### src/rtl/rate_conv_pkg.sv
// Shared definitions for the 4-to-3 rate conversion stages (transmit and receive).
// Holds the framing FSM state encoding, default widths shared by both directions,
// and a helper for sizing small saturating counters.
package rate_conv_pkg;

  // Defaults shared with the 4-to-3 transmit stage.
  localparam int DEF_DATA_W     = 8;
  localparam int DEF_FRAME_LEN  = 4;

  // Receive-side defaults.
  localparam int DEF_FIFO_DEPTH = 8;
  localparam int DEF_LOCK_CNT   = 3;
  localparam int DEF_MISS_CNT   = 2;

  // Framing FSM states.
  typedef enum logic [1:0] {
    SEARCH = 2'b00,
    VERIFY = 2'b01,
    LOCKED = 2'b10
  } frame_state_t;

  // Bits needed to hold values 0..n-1, never less than one bit.
  function automatic int cnt_w(input int n);
    return (n <= 2) ? 1 : $clog2(n);
  endfunction

endpackage

### src/rtl/destuff4to3_rx_if.sv
// Slot stream in / payload stream out for the 4-to-3 destuffer.
// master: the destuffer (consumes x/x_sync, drives y/y_valid, samples y_ready).
// slave : the surrounding logic (drives x/x_sync and y_ready, consumes y/y_valid).
interface destuff4to3_rx_if
  import rate_conv_pkg::*;
#(
  parameter int DATA_W = DEF_DATA_W
);

  logic [DATA_W-1:0] x;        // incoming slot data, one slot per cycle
  logic              x_sync;   // high in the stuff slot of each frame
  logic [DATA_W-1:0] y;        // payload sample at FIFO head
  logic              y_valid;  // y holds a valid sample
  logic              y_ready;  // consumer accepts y this cycle

  modport master (
    input  x,
    input  x_sync,
    input  y_ready,
    output y,
    output y_valid
  );

  modport slave (
    output x,
    output x_sync,
    output y_ready,
    input  y,
    input  y_valid
  );

endinterface

### src/rtl/destuff4to3_rx_sync_fifo.sv
// Show-ahead payload FIFO with a registered head word.
// Latency: a word written at edge t appears on rd_data/!empty after edge t+1 when the FIFO was empty.
// Backpressure: rd_en stalls the head; a write into a full FIFO with no read is dropped and sets ovf.
// Ports: clk_div3, reset (sync, active-low); wr_en/wr_data/full; rd_en/rd_data/empty; ovf (sticky).
module sync_fifo
  import rate_conv_pkg::*;
#(
  parameter int DATA_W     = DEF_DATA_W,
  parameter int FIFO_DEPTH = DEF_FIFO_DEPTH
) (
  input  logic              clk_div3,
  input  logic              reset,
  input  logic              wr_en,
  input  logic [DATA_W-1:0] wr_data,
  output logic              full,
  input  logic              rd_en,
  output logic [DATA_W-1:0] rd_data,
  output logic              empty,
  output logic              ovf
);

  localparam int PW = $clog2(FIFO_DEPTH);
  localparam int CW = PW + 1;

  logic [DATA_W-1:0] mem [FIFO_DEPTH];
  logic [PW-1:0]     wr_ptr;
  logic [PW-1:0]     rd_ptr;
  logic [PW-1:0]     rd_ptr_nxt;
  logic [CW-1:0]     count;
  logic [CW-1:0]     count_rd;
  logic              head_vld;
  logic [DATA_W-1:0] head_dat;
  logic              do_rd;
  logic              do_wr;

  assign full  = (count == CW'(FIFO_DEPTH));
  assign do_rd = rd_en && head_vld;
  // A full FIFO still accepts a write when the head leaves in the same cycle.
  assign do_wr = wr_en && (!full || do_rd);

  // Occupancy after this cycle's read but before this cycle's write: the head
  // register only ever shows words already stored before the current edge, which
  // keeps the head and the pointers consistent and gives the one-cycle write latency.
  assign count_rd   = count - CW'(do_rd);
  assign rd_ptr_nxt = rd_ptr + PW'(do_rd);

  always_ff @(posedge clk_div3) begin
    if (do_wr) begin
      mem[wr_ptr] <= wr_data;
    end
  end

  always_ff @(posedge clk_div3) begin
    if (!reset) begin
      wr_ptr   <= '0;
      rd_ptr   <= '0;
      count    <= '0;
      head_vld <= 1'b0;
      head_dat <= '0;
      ovf      <= 1'b0;
    end else begin
      if (do_wr) begin
        wr_ptr <= wr_ptr + PW'(1);
      end
      rd_ptr <= rd_ptr_nxt;
      count  <= count_rd + CW'(do_wr);
      // The slot being written this edge is never the next head while the head is
      // valid, so reading the array here sees settled data.
      head_vld <= (count_rd != '0);
      head_dat <= (count_rd != '0) ? mem[rd_ptr_nxt] : '0;
      if (wr_en && full && !do_rd) begin
        ovf <= 1'b1;
      end
    end
  end

  assign rd_data = head_dat;
  assign empty   = !head_vld;

endmodule

### src/rtl/destuff4to3_rx.sv
// Locks to the 4-to-3 slot framing, strips the stuff slot and queues payload for the consumer.
// Latency: payload sampled at edge t is on y after edge t+1 when the FIFO is empty; locked/stuff_err are registered.
// Backpressure: y_valid/y_ready; the input stream cannot stall, so payload arriving at a full FIFO is dropped (ovf).
// Ports: clk_div3, reset (sync, active-low); io (x, x_sync in; y, y_valid out; y_ready in);
//        locked, stuff_err (1-cycle pulse), ovf (sticky).
module destuff4to3_rx
  import rate_conv_pkg::*;
#(
  parameter int DATA_W     = DEF_DATA_W,
  parameter int FRAME_LEN  = DEF_FRAME_LEN,
  parameter int FIFO_DEPTH = DEF_FIFO_DEPTH,
  parameter int LOCK_CNT   = DEF_LOCK_CNT,
  parameter int MISS_CNT   = DEF_MISS_CNT
) (
  input  logic              clk_div3,
  input  logic              reset,
  destuff4to3_rx_if.master  io,
  output logic              locked,
  output logic              stuff_err,
  output logic              ovf
);

  localparam int CW = cnt_w(FRAME_LEN);
  localparam int GW = cnt_w(LOCK_CNT + 1);
  localparam int MW = cnt_w(MISS_CNT + 1);

  frame_state_t      state;
  frame_state_t      state_nxt;
  logic [CW-1:0]     cnt;
  logic [CW-1:0]     cnt_nxt;
  logic [CW-1:0]     cnt_inc;
  logic [GW-1:0]     good;
  logic [GW-1:0]     good_nxt;
  logic [MW-1:0]     miss;
  logic [MW-1:0]     miss_nxt;
  logic              stuff_err_nxt;
  logic              is_stuff;
  logic              wr_en;
  logic              fifo_full;
  logic              fifo_empty;
  logic [DATA_W-1:0] head_dat;

  assign is_stuff = (cnt == '0);
  assign cnt_inc  = (cnt == CW'(FRAME_LEN - 1)) ? '0 : cnt + CW'(1);

  always_ff @(posedge clk_div3) begin
    if (!reset) begin
      state     <= SEARCH;
      cnt       <= '0;
      good      <= '0;
      miss      <= '0;
      locked    <= 1'b0;
      stuff_err <= 1'b0;
    end else begin
      state     <= state_nxt;
      cnt       <= cnt_nxt;
      good      <= good_nxt;
      miss      <= miss_nxt;
      locked    <= (state_nxt == LOCKED);
      stuff_err <= stuff_err_nxt;
    end
  end

  always_comb begin
    state_nxt     = state;
    cnt_nxt       = cnt_inc;
    good_nxt      = good;
    miss_nxt      = miss;
    stuff_err_nxt = 1'b0;
    wr_en         = 1'b0;

    case (state)
      SEARCH: begin
        if (io.x_sync) begin
          // The sync slot is slot 0, so the following slot is slot 1.
          cnt_nxt  = CW'(1);
          good_nxt = GW'(1);
          if (LOCK_CNT <= 1) begin
            state_nxt = LOCKED;
            miss_nxt  = '0;
          end else begin
            state_nxt = VERIFY;
          end
        end
      end

      VERIFY: begin
        if (is_stuff && io.x_sync) begin
          if (good >= GW'(LOCK_CNT - 1)) begin
            good_nxt  = GW'(LOCK_CNT);
            miss_nxt  = '0;
            state_nxt = LOCKED;
          end else begin
            good_nxt = good + GW'(1);
          end
        end else if (is_stuff || io.x_sync) begin
          // Missing or misplaced sync; a sync seen here is deliberately not reused
          // as the start of a new search, the counter just keeps running.
          good_nxt  = '0;
          state_nxt = SEARCH;
        end
      end

      LOCKED: begin
        wr_en = !is_stuff;
        if (is_stuff && io.x_sync) begin
          miss_nxt      = '0;
          stuff_err_nxt = (io.x != '0);
        end else if (is_stuff || io.x_sync) begin
          // A misplaced sync still lands in a payload slot, which is written above.
          if (miss >= MW'(MISS_CNT - 1)) begin
            miss_nxt  = MW'(MISS_CNT);
            good_nxt  = '0;
            state_nxt = SEARCH;
          end else begin
            miss_nxt = miss + MW'(1);
          end
        end
      end

      default: begin
        state_nxt = SEARCH;
      end
    endcase
  end

  // Losing lock does not flush: already accepted payload keeps draining.
  sync_fifo #(
    .DATA_W     (DATA_W),
    .FIFO_DEPTH (FIFO_DEPTH)
  ) u_fifo (
    .clk_div3 (clk_div3),
    .reset    (reset),
    .wr_en    (wr_en),
    .wr_data  (io.x),
    .full     (fifo_full),
    .rd_en    (io.y_ready),
    .rd_data  (head_dat),
    .empty    (fifo_empty),
    .ovf      (ovf)
  );

  assign io.y       = head_dat;
  assign io.y_valid = !fifo_empty;

endmodule

### src/flat_wrapper.sv
// flat-port wrapper written by rule: the top's interface ports become plain ports
module destuff4to3_rx_flat import rate_conv_pkg::*;
#(
  parameter int DATA_W     = DEF_DATA_W,
  parameter int FRAME_LEN  = DEF_FRAME_LEN,
  parameter int FIFO_DEPTH = DEF_FIFO_DEPTH,
  parameter int LOCK_CNT   = DEF_LOCK_CNT,
  parameter int MISS_CNT   = DEF_MISS_CNT
)
  (clk_div3, reset, locked, stuff_err, ovf, io_x, io_x_sync, io_y_ready, io_y, io_y_valid);
  destuff4to3_rx_if #(.DATA_W(DATA_W)) io_i ();
  input  logic clk_div3;
  input  logic reset;
  output logic locked;
  output logic stuff_err;
  output logic ovf;
  input wire logic [$bits(io_i.x)-1:0] io_x;
  input wire logic [$bits(io_i.x_sync)-1:0] io_x_sync;
  input wire logic [$bits(io_i.y_ready)-1:0] io_y_ready;
  output wire logic [$bits(io_i.y)-1:0] io_y;
  output wire logic [$bits(io_i.y_valid)-1:0] io_y_valid;
  assign io_i.x = io_x;
  assign io_i.x_sync = io_x_sync;
  assign io_i.y_ready = io_y_ready;
  assign io_y = io_i.y;
  assign io_y_valid = io_i.y_valid;
  destuff4to3_rx #(.DATA_W(DATA_W), .FRAME_LEN(FRAME_LEN), .FIFO_DEPTH(FIFO_DEPTH), .LOCK_CNT(LOCK_CNT), .MISS_CNT(MISS_CNT)) u_core (.clk_div3(clk_div3), .reset(reset), .io(io_i), .locked(locked), .stuff_err(stuff_err), .ovf(ovf));
endmodule
### config.mk
export PLATFORM = asap7
export DESIGN_NAME = destuff4to3_rx_flat
export DESIGN_NICKNAME = d
export VERILOG_FILES = /design/src/rtl/rate_conv_pkg.sv /design/src/rtl/destuff4to3_rx_if.sv /design/src/rtl/destuff4to3_rx_sync_fifo.sv /design/src/rtl/destuff4to3_rx.sv /design/src/flat_wrapper.sv
export SDC_FILE = /design/constraint.sdc
export NUM_CORES = 1
export LEC_CHECK = 0
export ABC_CLOCK_PERIOD_IN_PS = 210
export BUFFER_PORTS_ARGS = -buffer_cell BUFx2_ASAP7_75t_R
export CAP_MARGIN = 20
export CORE_MARGIN = 1
export CORE_UTILIZATION = 45
export CORNER = BC
export CTS_BUF_LIST = BUFx8_ASAP7_75t_R
export DETAILED_ROUTE_END_ITERATION = 6
export PLACE_DENSITY_LB_ADDON = 0.2
export SKIP_CTS_REPAIR_TIMING = 1
export SLEW_MARGIN = 40
export SYNTH_ARGS = -nofsm -noshare
export SYNTH_HDL_FRONTEND = slang
export SYNTH_SLANG_ARGS = --single-unit
### constraint.sdc
# times in ps, capacitances in fF
create_clock -name clk_div3 -period 210 [get_ports clk_div3]
set_input_delay 10.5 -clock clk_div3 [delete_from_list [all_inputs] [get_ports clk_div3]]
set_output_delay 10.5 -clock clk_div3 [all_outputs]
set_load 1 [all_outputs]
== Word-level counts from Yosys, hierarchy flattened ==
Memories as Yosys holds them, arrays and structs flattened. A register that Yosys moved wholly into a read port is not among the register bits.
Cells that the tools add are included.
Operators by class
  equality and inequality tests: 13
  multiplexer cells: 28
  reductions and logical operators: 21
  add/sub/neg operators: 7
  magnitude comparators: 2
Operators by type and width (number)
  $mux 2: 22
  $pmux 2 s3: 2
  $ne 2x1->1 const B: 4
  $reduce_bool 8->1: 1
  $add 2x1->2 const B: 3
  $eq 2x2->1 const B: 3
  $ne 3x1->1 const B: 2
  $reduce_and 6->1: 1
  $logic_and 1x1->1: 5
  $add 4x1->4: 1
  $eq 4x4->1 const B: 1
  $logic_not 1->1: 4
  $logic_not 2->1: 2
  $ne 2x2->1 const B: 2
  $pmux 2 s2: 1
  $reduce_and 4->1: 1
  $reduce_bool 4->1: 1
  $sub 4x1->4: 1
  $add 3x1->3: 1
  $add 3x1->3 const B: 1
  $mux 1: 3
  $reduce_and 3->1: 1
  $reduce_bool 3->1: 1
  $eq 2x1->1 const B: 1
  5 further kinds: 6
Storage, ports and cells
  RAM bits: 64
  memories kept: 1
  input bits: 12
  output and inout port bits: 12
  flip-flop bits (word level): 22
  logic and storage cells: 83
Memories
  u_core.u_fifo.mem: depth 8, width 8, rd ports 1, clocked after Yosys merged registers in 1, wr ports 1, RTL line destuff4to3_rx_sync_fifo.sv:25  | logic [DATA_W-1:0] mem [FIFO_DEPTH];

== Logic depth before layout (Yosys ltp) ==
Gate-level depths: netlist (run 1).
  depth after elaboration: 6
  depth in mapped cells: 8
  depth with buffers taken out: 6

== Hierarchy ==
A second synthesis (run 1) with hierarchy kept.
Second synthesis, totals
  cell total of the unflattened synthesis: 505
  area, all modules: 67.374 µm²
By module, submodules not included
  sync_fifo: area each 58.816 µm², times used 1, cells an instance 439, seq. area each 24.494 µm²
  destuff4to3_rx: area each 8.558 µm², times used 1, cells an instance 66, seq. area each 2.624 µm²

== Least setup slack after synthesis (run 1) ==
Ideal clock, no wire load.
  kind: register -> register
  start point: register u_core.u_fifo.rd_ptr[0]
  end point: register u_core.u_fifo.head_dat[3], in the netlist u_core.u_fifo.rd_data[3] (read register of u_core.u_fifo.mem)
  clock period less this slack: 203.2 ps
  setup slack: 6.8 ps
  stages on the path, launching flop included: 8
  data required time: 194.6 ps
  arrival: 187.8 ps
  setup time: 15.4 ps
  buffers on the path: 1
  cells stage by stage: DFFHQNx1 > INVx3 > AND3x1 > XNOR2x2 > BUFx12f > AOI211x1 > AO31x2 > AO32x1
On the way
  longest elaborated chain between the ends: 1
RTL lines
  start, declared: RTL line destuff4to3_rx_sync_fifo.sv:27  | logic [PW-1:0] rd_ptr;
  start signal, assigned: RTL line destuff4to3_rx_sync_fifo.sv:65  | rd_ptr <= rd_ptr_nxt;
  $add 3x1->3: RTL line destuff4to3_rx_sync_fifo.sv:45  | assign rd_ptr_nxt = rd_ptr + PW'(do_rd);
  end, declared: RTL line destuff4to3_rx_sync_fifo.sv:32  | logic [DATA_W-1:0] head_dat;
Every way passes these cells.
A chain may end at the register's enable or synchronous reset.

== Worst setup path in the final report (run 1) ==
  start point: register u_core.u_fifo.rd_ptr[0]
  end point: register u_core.u_fifo.head_dat[4], in the netlist u_core.u_fifo.rd_data[4] (read register of u_core.u_fifo.mem)
Same word-level chain as after synthesis.

==> results of run 1 <==
cells by family (layout without fill, tap and decap cells):
family	after synthesis	in the layout	synth area share, %
and+or+nand+nor	194	194	25.0
AOI/OAI and AO/OA	161	161	26.0
xor gates and xnor gates	10	10	2.23
DFF	93	93	37.7
buffers and inverters	76	118	9.08
routing by layer:
| layer | part of all wire (%) | routed length (um) |
|---|---|---|
| M7 | 0 | 0 |
| M6 | 0 | 0 |
| M5 | 2.4 | 33 |
| M4 | 7.0 | 94 |
| M3 | 47 | 630 |
| M2 | 44 | 593 |
power by group through the flow:
stage	registers [uW]	logic, uW	clock network [uW]
finish	780	470	478
floorplan	805	353	0
global placement	806	464	0
global route	783	493	503
CTS	782	469	484
detailed placement	806	467	0
final cells by class:
cell class	count	share of cell area [%]
Tap cell	92	3.43
Multi-Input combinational cell	365	49.0
Clock buffer	9	2.02
Inverter	31	1.87
Clock inverter	7	0.784
Sequential cell	93	34.7
Timing Repair Buffer	71	8.17
synth_stat cells, types with 12 or more instances:
master / count / area, um^2
AND3x1: 43 / 3.76
AO21x1: 71 / 6.21
OA21x2: 12 / 1.22
AND2x2: 16 / 1.40
AO32x1: 12 / 1.40
BUFx2: 22 / 1.60
NOR2x1: 51 / 4.46
AND4x1: 16 / 1.63
NAND2x1: 45 / 3.94
BUFx6f: 15 / 2.19
AOI211x1: 12 / 2.10
OA211x2: 17 / 1.98
OAI21x1: 12 / 1.40
INVx1: 26 / 1.14
DFFHQNx1: 93 / 27.1
worst max-delay path by stage:
stage | startpoint | endpoint | slack [ps]
floorplan | u_core.u_fifo.rd_ptr[0]$_SDFF_PN0_ | u_core.u_fifo.rd_data[3]$_SDFF_PN0_ | 7
global placement | u_core.u_fifo.rd_ptr[0]$_SDFF_PN0_ | u_core.u_fifo.rd_data[4]$_SDFF_PN0_ | 10
detailed placement | u_core.u_fifo.rd_ptr[0]$_SDFF_PN0_ | u_core.u_fifo.rd_data[4]$_SDFF_PN0_ | 5
CTS | u_core.u_fifo.rd_ptr[0]$_SDFF_PN0_ | u_core.u_fifo.rd_data[4]$_SDFF_PN0_ | 10
global route | u_core.u_fifo.rd_ptr[0]$_SDFF_PN0_ | u_core.u_fifo.rd_data[4]$_SDFF_PN0_ | 3
finish | u_core.u_fifo.rd_ptr[0]$_SDFF_PN0_ | u_core.u_fifo.rd_data[4]$_SDFF_PN0_ | 7
state kept, by name (all words and copies together), names as in the netlist:
signal / count
u_core.u_fifo.count: 4
u_core.good: 2
u_core.state: 2
u_core.miss: 2
u_core.u_fifo.ovf: 1
u_core.u_fifo.rd_ptr: 3
u_core.cnt: 2
u_core.u_fifo.mem: 64
u_core.u_fifo.head_vld: 1
u_core.u_fifo.rd_data: 8
u_core.u_fifo.wr_ptr: 3
u_core.stuff_err: 1
per-stage QoR:
| stage | utilization [%] | instance area [um^2] | power (uW) | hold slack, ps |
|---|---|---|---|---|
| finish | 50.0 | 78.1 | 1730 | 2.79 |
| global route | 50.0 | 78.1 | 1780 | 0.892 |
| global placement | 48.2 | 75.3 | 1270 | 34.6 |
| CTS | 49.6 | 77.5 | 1730 | -8.39 |
| floorplan | - | 71.9 | 1160 | 28.8 |
| detailed placement | 48.2 | 75.3 | 1270 | 34.5 |
critical path: cells and delay by family (launching register included):
kind | cells | cell delay [ps]
compound gates | 3 | 65
flops | 1 | 49
simple gates | 1 | 31
xor+xnor | 1 | 29
buf+inv | 1 | 27
==> metrics.txt, run 1 <==
area of the multi-input gates ~38 um^2; R2R depth 6; Hold Vio Cnt, Final 0; critical path's largest stage delay approximately 49 ps; FFs w/ async S/R, synth 0%; dpl hpwl a little under 1000 um; worst path required time around 250 ps; layer with the highest usage M2; vias in the first global route about 4,300; largest net degree at the start of global routing 21; die height approximately 15 um; maximum VDD drop a little over 7 mV; Comb pwr share around 27%; worst slew pin tran approximately 57 ps; Clk pwr share between 20% and 30%; GR Layer Usage M4 1.69%; Hold EP u_core.state[0]$_SDFF_PN0_; RR Endpoint u_core.u_fifo.rd_data[4]$_SDFF_PN0_; routing usage on M2 around a fifth; DR pass1 iterations 4; Flop pwr share a little under half; worst-path cell chain BUFx3, OR4x1, XOR2x2, AO211x2, AOI221x1, AO32x1; worst-case clock buffer depth 2; commonest cells after routing, fill and taps aside 93 x DFFHQNx1, 71 x AO21x1, 51 x NOR2x1; GR Util M3 between 15 and 20%; Critical Path Source Type register; Layout fillers between 800 and 900; total number of vias 4,774; final setup vio count 0; Leakage between 0.05 and 0.06 uW; Mapped Cells around 530; CP max-delay cell DFFHQNx1; clock slew at reported path FFs between 15 and 20 ps; Routed Wire Length between 1000 and 1500 um; Cell Area, Synth about 72 um^2; vias per inst about 7.1; DIE AREA between 200 and 250 um^2; initial drt markers around 170; CP max FO 13; Die Width 14.6 um; RD Place Congestion between 0.5 and 0.6; syn nets around 550; minimum clock period between 200 and 250 ps; Register Area 27.1 um^2; CTS root buffer BUFx8; switching power 557 uW; most common cell after layout, fill and taps aside DFFHQNx1; I/O pin count 24; Int Power about 1200 uW; R2R setup slack ~7.4 ps; worst hold path depth 3; DRC Markers 0; Clock H-tree levels 3; clock latency on the worst-skew pair about 43 ps; all-layer global routing usage 7.98%; IO buf count 23; Power Density 22,100 nW/um^2; Cell Rows 46; relative max-transition margin between 80 and 90%; Synth Register Bits 93; Worst Setup End Kind register; min-delay src io_x_sync; switch share between 30% and 40%; post-DR wirelength/cell around 2.0 um; period utilisation layout 96.5%; Core Footprint roughly 160 um^2; CTS tree built; Max Fclk 4940 MHz; placed insts 643; GR Overflow Total 0; Pins Over Slew Limit 0; WS Path Type register to register; Avg Inst Size Synth between 0.1 and 0.15 um^2; main flop type after synthesis DFFHQNx1; MaxCap Viol Count 0; CTS buffer count 9; Ys Warns 1; initial cell density of the core roughly 46%; Hold Path Class input port to register; first-pass GRT wire length ~2200 um; Yosys cell types 38; WP data arrival roughly 240 ps; # nets final between 500 and 600; Syn-to-layout area delta 8.59%; ANT nets after route 0; outcome finished clean; Place WS roughly 5.3 ps; fraction of layout cells with a size suffix above 1 29.0%; setup slack after layout 7.45 ps; Sink Count 93; Fin Setup TNS 0 ps; number of diodes 0; FF-to-FF Start u_core.u_fifo.rd_ptr[0]$_SDFF_PN0_; final instance count without filler cells 668; Fin Clk Skew roughly 3.4 ps; RSZ-0062 raised after global routing no; post-synthesis sequential area ratio between 30% and 40%
Note: power is estimated with default switching activity, not from simulation.
==> inputs of run 2 (changes only) <==
==> constraint.sdc (replaced) <==
# times in ps, capacitances in fF
create_clock -name clk_div3 -period 210 [get_ports clk_div3]
set_input_delay 42 -clock clk_div3 [delete_from_list [all_inputs] [get_ports clk_div3]]
set_output_delay 42 -clock clk_div3 [all_outputs]
set_load 1 [all_outputs]
==> run 2 against run 1 <==
Critical path depth stayed put. Power is 1.3% lower. Critical path type unchanged. Combinational power is 2% higher. Largest cell class unchanged. Cell count is 0.15% lower. Routed wire length stayed put. Clock skew is 0.71 ps lower.
==> metrics.txt, run 2 (same netlist as run 1, synthesis figures left out) <==
R2R depth 6 (unchanged); max reg flops 64 (unchanged); worst slew pin tran 51.9 ps (-5.21 ps); Core Footprint 156 um^2 (unchanged); first-pass GRT wire length 2130 um (-1.5%); largest net degree at the start of global routing 21 (unchanged); most common cell after layout, fill and taps aside DFFHQNx1; WS Path Type register to register; min-delay src io_x[0]; vias per inst 7.17 (+0.34%); worst-case clock buffer depth 2 (unchanged); Critical Path Source Type register; dpl hpwl 1020 um (+5.0%); Leakage 0.0550 uW (+0.61%); RD Place Congestion 0.545 (-2.0%); period utilisation layout 97.6% (+1.1 points); Die Width 14.6 um (unchanged); total number of vias 4,783 (+0.19%); RR Endpoint u_core.u_fifo.rd_data[7]$_SDFF_PN0_; final total power 1710 uW (-1.3%); GR Overflow Total 0 (unchanged); I/O pin count 24 (unchanged); Worst Setup End Kind register; clock slew at reported path FFs 14 ps (about the same); DIE AREA 214 um^2 (unchanged); Hold Vio Cnt, Final 0 (unchanged); outcome finished clean; final setup vio count 0 (unchanged); MaxCap Viol Count 0 (unchanged); Hold Slack 25.8 ps (+23.0 ps); CP max FO 12 (-1); WP data arrival 238 ps (-6 ps); die height 14.6 um (unchanged); CTS root buffer BUFx8; Cell Rows 46 (unchanged); Fin Setup TNS 0 ps (unchanged); DRC Markers 0 (unchanged); post-DR wirelength/cell 2.03 um (+0.15%); initial drt markers 118 (-31%); commonest cells after routing, fill and taps aside 93 x DFFHQNx1, 71 x AO21x1, 51 x NOR2x1; R2R setup slack 5 ps (-2 ps); worst path required time 243 ps (-9 ps); Syn-to-layout area delta 8.61% (about the same); Fin Clk Skew 2.67 ps (-0.714 ps); maximum VDD drop 7.09 mV (about the same); worst hold path depth 2 (-1); relative max-transition margin 83.8% (+1.6 points); number of diodes 0 (unchanged); Pins Over Slew Limit 0 (unchanged); Hold EP u_core.u_fifo.mem[6][0]$_DFFE_PP_; Routed Wire Length 1350 um (unchanged); DR pass1 iterations 2 (-2); minimum clock period 205 ps (+2.31 ps); Biggest register u_core.u_fifo.mem; Sink Count 93 (unchanged); IO buf count 23 (unchanged); Hold Path Class input port to register; RSZ-0062 raised after global routing no; fraction of layout cells with a size suffix above 1 28.7% (-0.30 points); vias in the first global route 4,378 (+1.6%); # nets final 583 (unchanged); all-layer global routing usage 7.83% (-0.15 points); clock latency on the worst-skew pair 42 ps (-2 ps); CTS tree built; CTS buffer count 9 (unchanged); Max Fclk 4880 MHz (-1.1%); Util after Layout 50.0% (about the same); FF-to-FF Start u_core.u_fifo.rd_ptr[0]$_SDFF_PN0_; Clock H-tree levels 3 (unchanged); ANT nets after route 0 (unchanged); initial cell density of the core 46.0% (unchanged); Power Density 21,800 nW/um^2 (-1.3%)
-- run 2: cell count changes in the layout (fill, tap and decap cells not counted) --
cell	delta
BUFx2	-9
BUFx3	+7
INVx2	+4
INVx3	-3
BUFx6f	+2
INVx4	-2
INVx1	+1
INVx6	-1
-- run 2: worst max-delay path, stage by stage (launching register included) --
cell	delay (ps)
DFFHQNx1	51
INVx3	18
AND3x1	27
XNOR2x2	42
AOI211x1	17
AO31x2	21
AO32x1	18
-- run 2: report_power, final --
part / switching (uW) / internal [uW] / total, uW
clock network: 233 / 205 / 438
registers: 33.7 / 753 / 786
logic: 265 / 216 / 481
total: 532 / 1170 / 1710
-- run 2: how the worst max path moves through the flow --
stage,slack [ps],end,depth (start not counted),startpoint
after floorplan,7,u_core.u_fifo.rd_data[3]$_SDFF_PN0_,7,u_core.u_fifo.rd_ptr[0]$_SDFF_PN0_
after global placement,-8,u_core.u_fifo.rd_data[3]$_SDFF_PN0_,8,io_y_ready
after detailed placement,-12,u_core.u_fifo.rd_data[1]$_SDFF_PN0_,8,io_y_ready
after CTS,8,u_core.u_fifo.rd_data[7]$_SDFF_PN0_,6,u_core.u_fifo.rd_ptr[0]$_SDFF_PN0_
after global routing,0.9,u_core.u_fifo.rd_data[1]$_SDFF_PN0_,6,u_core.u_fifo.rd_ptr[0]$_SDFF_PN0_
final,5,u_core.u_fifo.rd_data[7]$_SDFF_PN0_,6,u_core.u_fifo.rd_ptr[0]$_SDFF_PN0_
-- run 2: through the flow --
step	std cells	instance area, um^2	setup WS [ps]
final	667	78.1	5.14
after global routing	667	78.1	0.859
after CTS	667	78.1	8.11
after detailed placement	652	76.2	-11.5
after global placement	652	76.2	-8.06
after floorplan	534	71.9	6.78
-- run 2: cell type report --
type	count	area, um^2
inverters	31	1.46
clock buffers	9	1.57
clock inverters	6	0.379
flip-flops and latches	93	27.1
repair buffers	71	6.63
multi-input cells	365	38.3
well taps	92	2.68
fillers	793	78.1
-- run 2: layer usage --
| layer | part of all wire, % | up-vias | track usage (%) | routed length, um |
|---|---|---|---|---|
| M5 | 2.0 | 0 | 2.33 | 27 |
| M1 | - | 1942 | - | - |
| M3 | 48 | 192 | 15.4 | 649 |
| M2 | 44 | 2621 | 18.7 | 599 |
| M4 | 5.6 | 28 | 1.66 | 75 |
| M6 | 0 | 0 | 0 | 0 |
| M7 | 0 | - | 0 | 0 |
==> inputs of run 3 (changes only) <==
--- a/config.mk
+++ b/config.mk
@@ -13,6 +13,7 @@
 export CORNER = BC
 export CTS_BUF_LIST = BUFx8_ASAP7_75t_R
 export DETAILED_ROUTE_END_ITERATION = 6
+export MAX_ROUTING_LAYER = M5
 export PLACE_DENSITY_LB_ADDON = 0.2
 export SKIP_CTS_REPAIR_TIMING = 1
 export SLEW_MARGIN = 40
==> run 3 against run 2 <==
Cell count is the same. Clock skew grew 0.62 ps. Combinational power is essentially flat. Via count shrank 0.36%. Critical path depth is the same. Die area is the same. Maximum frequency grew 1.4%. Clock power grew 8.9%. Global-route usage grew 2.5 points. Non-clock buffer count is the same.
==> metrics.txt, run 3 (same netlist as run 1, synthesis figures left out) <==
outcome finished clean; relative max-transition margin 83.8% (about the same); commonest cells after routing, fill and taps aside 93 x DFFHQNx1, 71 x AO21x1, 51 x NOR2x1; GR Layer Usage M4 2.35% (+0.69 points); Fin Clk Skew 3.29 ps (+0.615 ps); initial cell density of the core 46.0% (unchanged); RD Place Congestion 0.602 (+10%); Cell Area, Placed 76.2 um^2 (about the same); first-pass GRT wire length 2160 um (+1.5%); wl on M2 591 um (-1.3%); clock slew at reported path FFs 15 ps (about the same); MaxCap Viol Count 0 (unchanged); clock latency on the worst-skew pair 43 ps (about the same); GR Util M3 14.8% (-0.62 points); post-DR wirelength/cell 2.00 um (-1.3%); setup slack after layout 8.02 ps (+2.88 ps); CP max FO 6 (-6); Leakage 0.0554 uW (+0.62%); final total power 1740 uW (+2.1%); switch share 31.9% (+0.71 points); GR Overflow Total 0 (unchanged); WP data arrival 242 ps (+4 ps); Die Width 14.6 um (unchanged); worst path required time 251 ps (+7 ps); Flop pwr share 45.1% (-1.0 points); R2R setup slack 8 ps (+3 ps); all-layer global routing usage 10.3% (+2.5 points); Power Density 22,200 nW/um^2 (+1.7%); Hold Path Class input port to register; Clock H-tree levels 3 (unchanged); Final Cell Area 78.4 um^2 (+0.35%); ANT nets after route 0 (unchanged); # nets final 583 (unchanged); RSZ-0062 raised after global routing no; worst-case clock buffer depth 2 (unchanged); initial drt markers 159 (+35%); Clk pwr share 27.4% (+1.7 points); Critical Path Source Type register; dpl hpwl 999 um (-2.5%); Hold Vio Cnt, Final 0 (unchanged); Syn-to-layout area delta 9.00%; Routed Wire Length 1330 um (-1.3%); layer with the highest usage M2; placed insts 652 (unchanged); total number of vias 4,766 (-0.36%); final instance count without filler cells 667 (unchanged); Worst Setup End Kind register; DIE AREA 214 um^2 (unchanged); final setup vio count 0 (unchanged); max reg flops 64 (unchanged); CTS root buffer BUFx8; Int Power 1190 uW (+1.0%); worst slew pin tran 51.8 ps (-0.0977 ps); most common cell after layout, fill and taps aside DFFHQNx1; DRC Markers 0 (unchanged); DR pass1 iterations 4 (+2); Core Footprint 156 um^2 (unchanged); IO buf count 23 (unchanged); number of diodes 0 (unchanged); Place WS -9.02 ps (+2.50 ps); routing usage on M2 19.6% (+0.86 points); Max Fclk 4950 MHz (+1.4%); routed length on M3 621 um (-4.3%); Sink Count 93 (unchanged); CTS buffer count 9 (unchanged); fraction of layout cells with a size suffix above 1 28.9% (+0.17 points); vias in the first global route 4,363 (-0.34%); CTS tree built; Comb pwr share 27.5% (-0.7 points); period utilisation layout 96.2% (-1.4 points); I/O pin count 24 (unchanged); minimum clock period 202 ps (-2.88 ps); routed wl M4 89 um (+19%); maximum VDD drop 6.43 mV (-9.2%); WS Path Type register to register; switching power 555 uW (+4.4%); vias per inst 7.15 (-0.36%); Pins Over Slew Limit 0 (unchanged); Biggest register u_core.u_fifo.mem; Cell Rows 46 (unchanged); die height 14.6 um (unchanged); largest net degree at the start of global routing 21 (unchanged)
## run 3: layout make-up
class	count	area [um^2]
fill	785	77.9
multi-input combinational	365	38.3
sequential	93	27.1
timing repair buffer	71	6.69
tap	92	2.68
clock buffer	9	1.57
inverter	31	1.46
clock inverter	6	0.598
## run 3: routing by layer
metal / up-vias / share of wire [%]
M4: 24 / 6.7
M3: 207 / 47
M6: 0 / 0
M2: 2593 / 44
M1: 1942 / -
M5: 0 / 2.3
M7: - / 0
## run 3: path summary, 6_finish.rpt
kind                                            from                                   to  depth (start not counted)
setup / recovery  u_core.u_fifo.rd_ptr[0]$_SDFF_PN0_  u_core.u_fifo.rd_data[4]$_SDFF_PN0_                          6
hold / removal                               io_x[5]    u_core.u_fifo.mem[6][5]$_DFFE_PP_                          2
setup reg to reg  u_core.u_fifo.rd_ptr[0]$_SDFF_PN0_  u_core.u_fifo.rd_data[4]$_SDFF_PN0_                          6
hold reg to reg    u_core.u_fifo.mem[3][5]$_DFFE_PP_    u_core.u_fifo.mem[3][5]$_DFFE_PP_                          1
## run 3: stage by stage
| stage | utilization (%) | hold WS, ps | setup TNS (ps) |
|---|---|---|---|
| after floorplan | - | 33.4 | 0 |
| after global placement | 48.8 | 35.1 | -51.4 |
| after detailed placement | 48.8 | 35.2 | -63.2 |
| after CTS | 50.2 | 23.9 | 0 |
| after global routing | 50.2 | 24.2 | 0 |
| final | 50.2 | 25.3 | 0 |
## run 3: power by group through the flow
stage | sequential, uW | combinational [uW] | clock, uW
finish | 784 | 479 | 477
detailed placement | 810 | 481 | 0
CTS | 785 | 483 | 484
global placement | 810 | 480 | 0
floorplan | 805 | 353 | 0
global route | 787 | 504 | 500
## run 3: worst max-delay path: stages (launching register included)
cell	delay, ps
DFFHQNx1	52
BUFx3	23
OR4x1	30
XOR2x2	30
AO211x2	26
AOI221x1	12
AO32x1	26
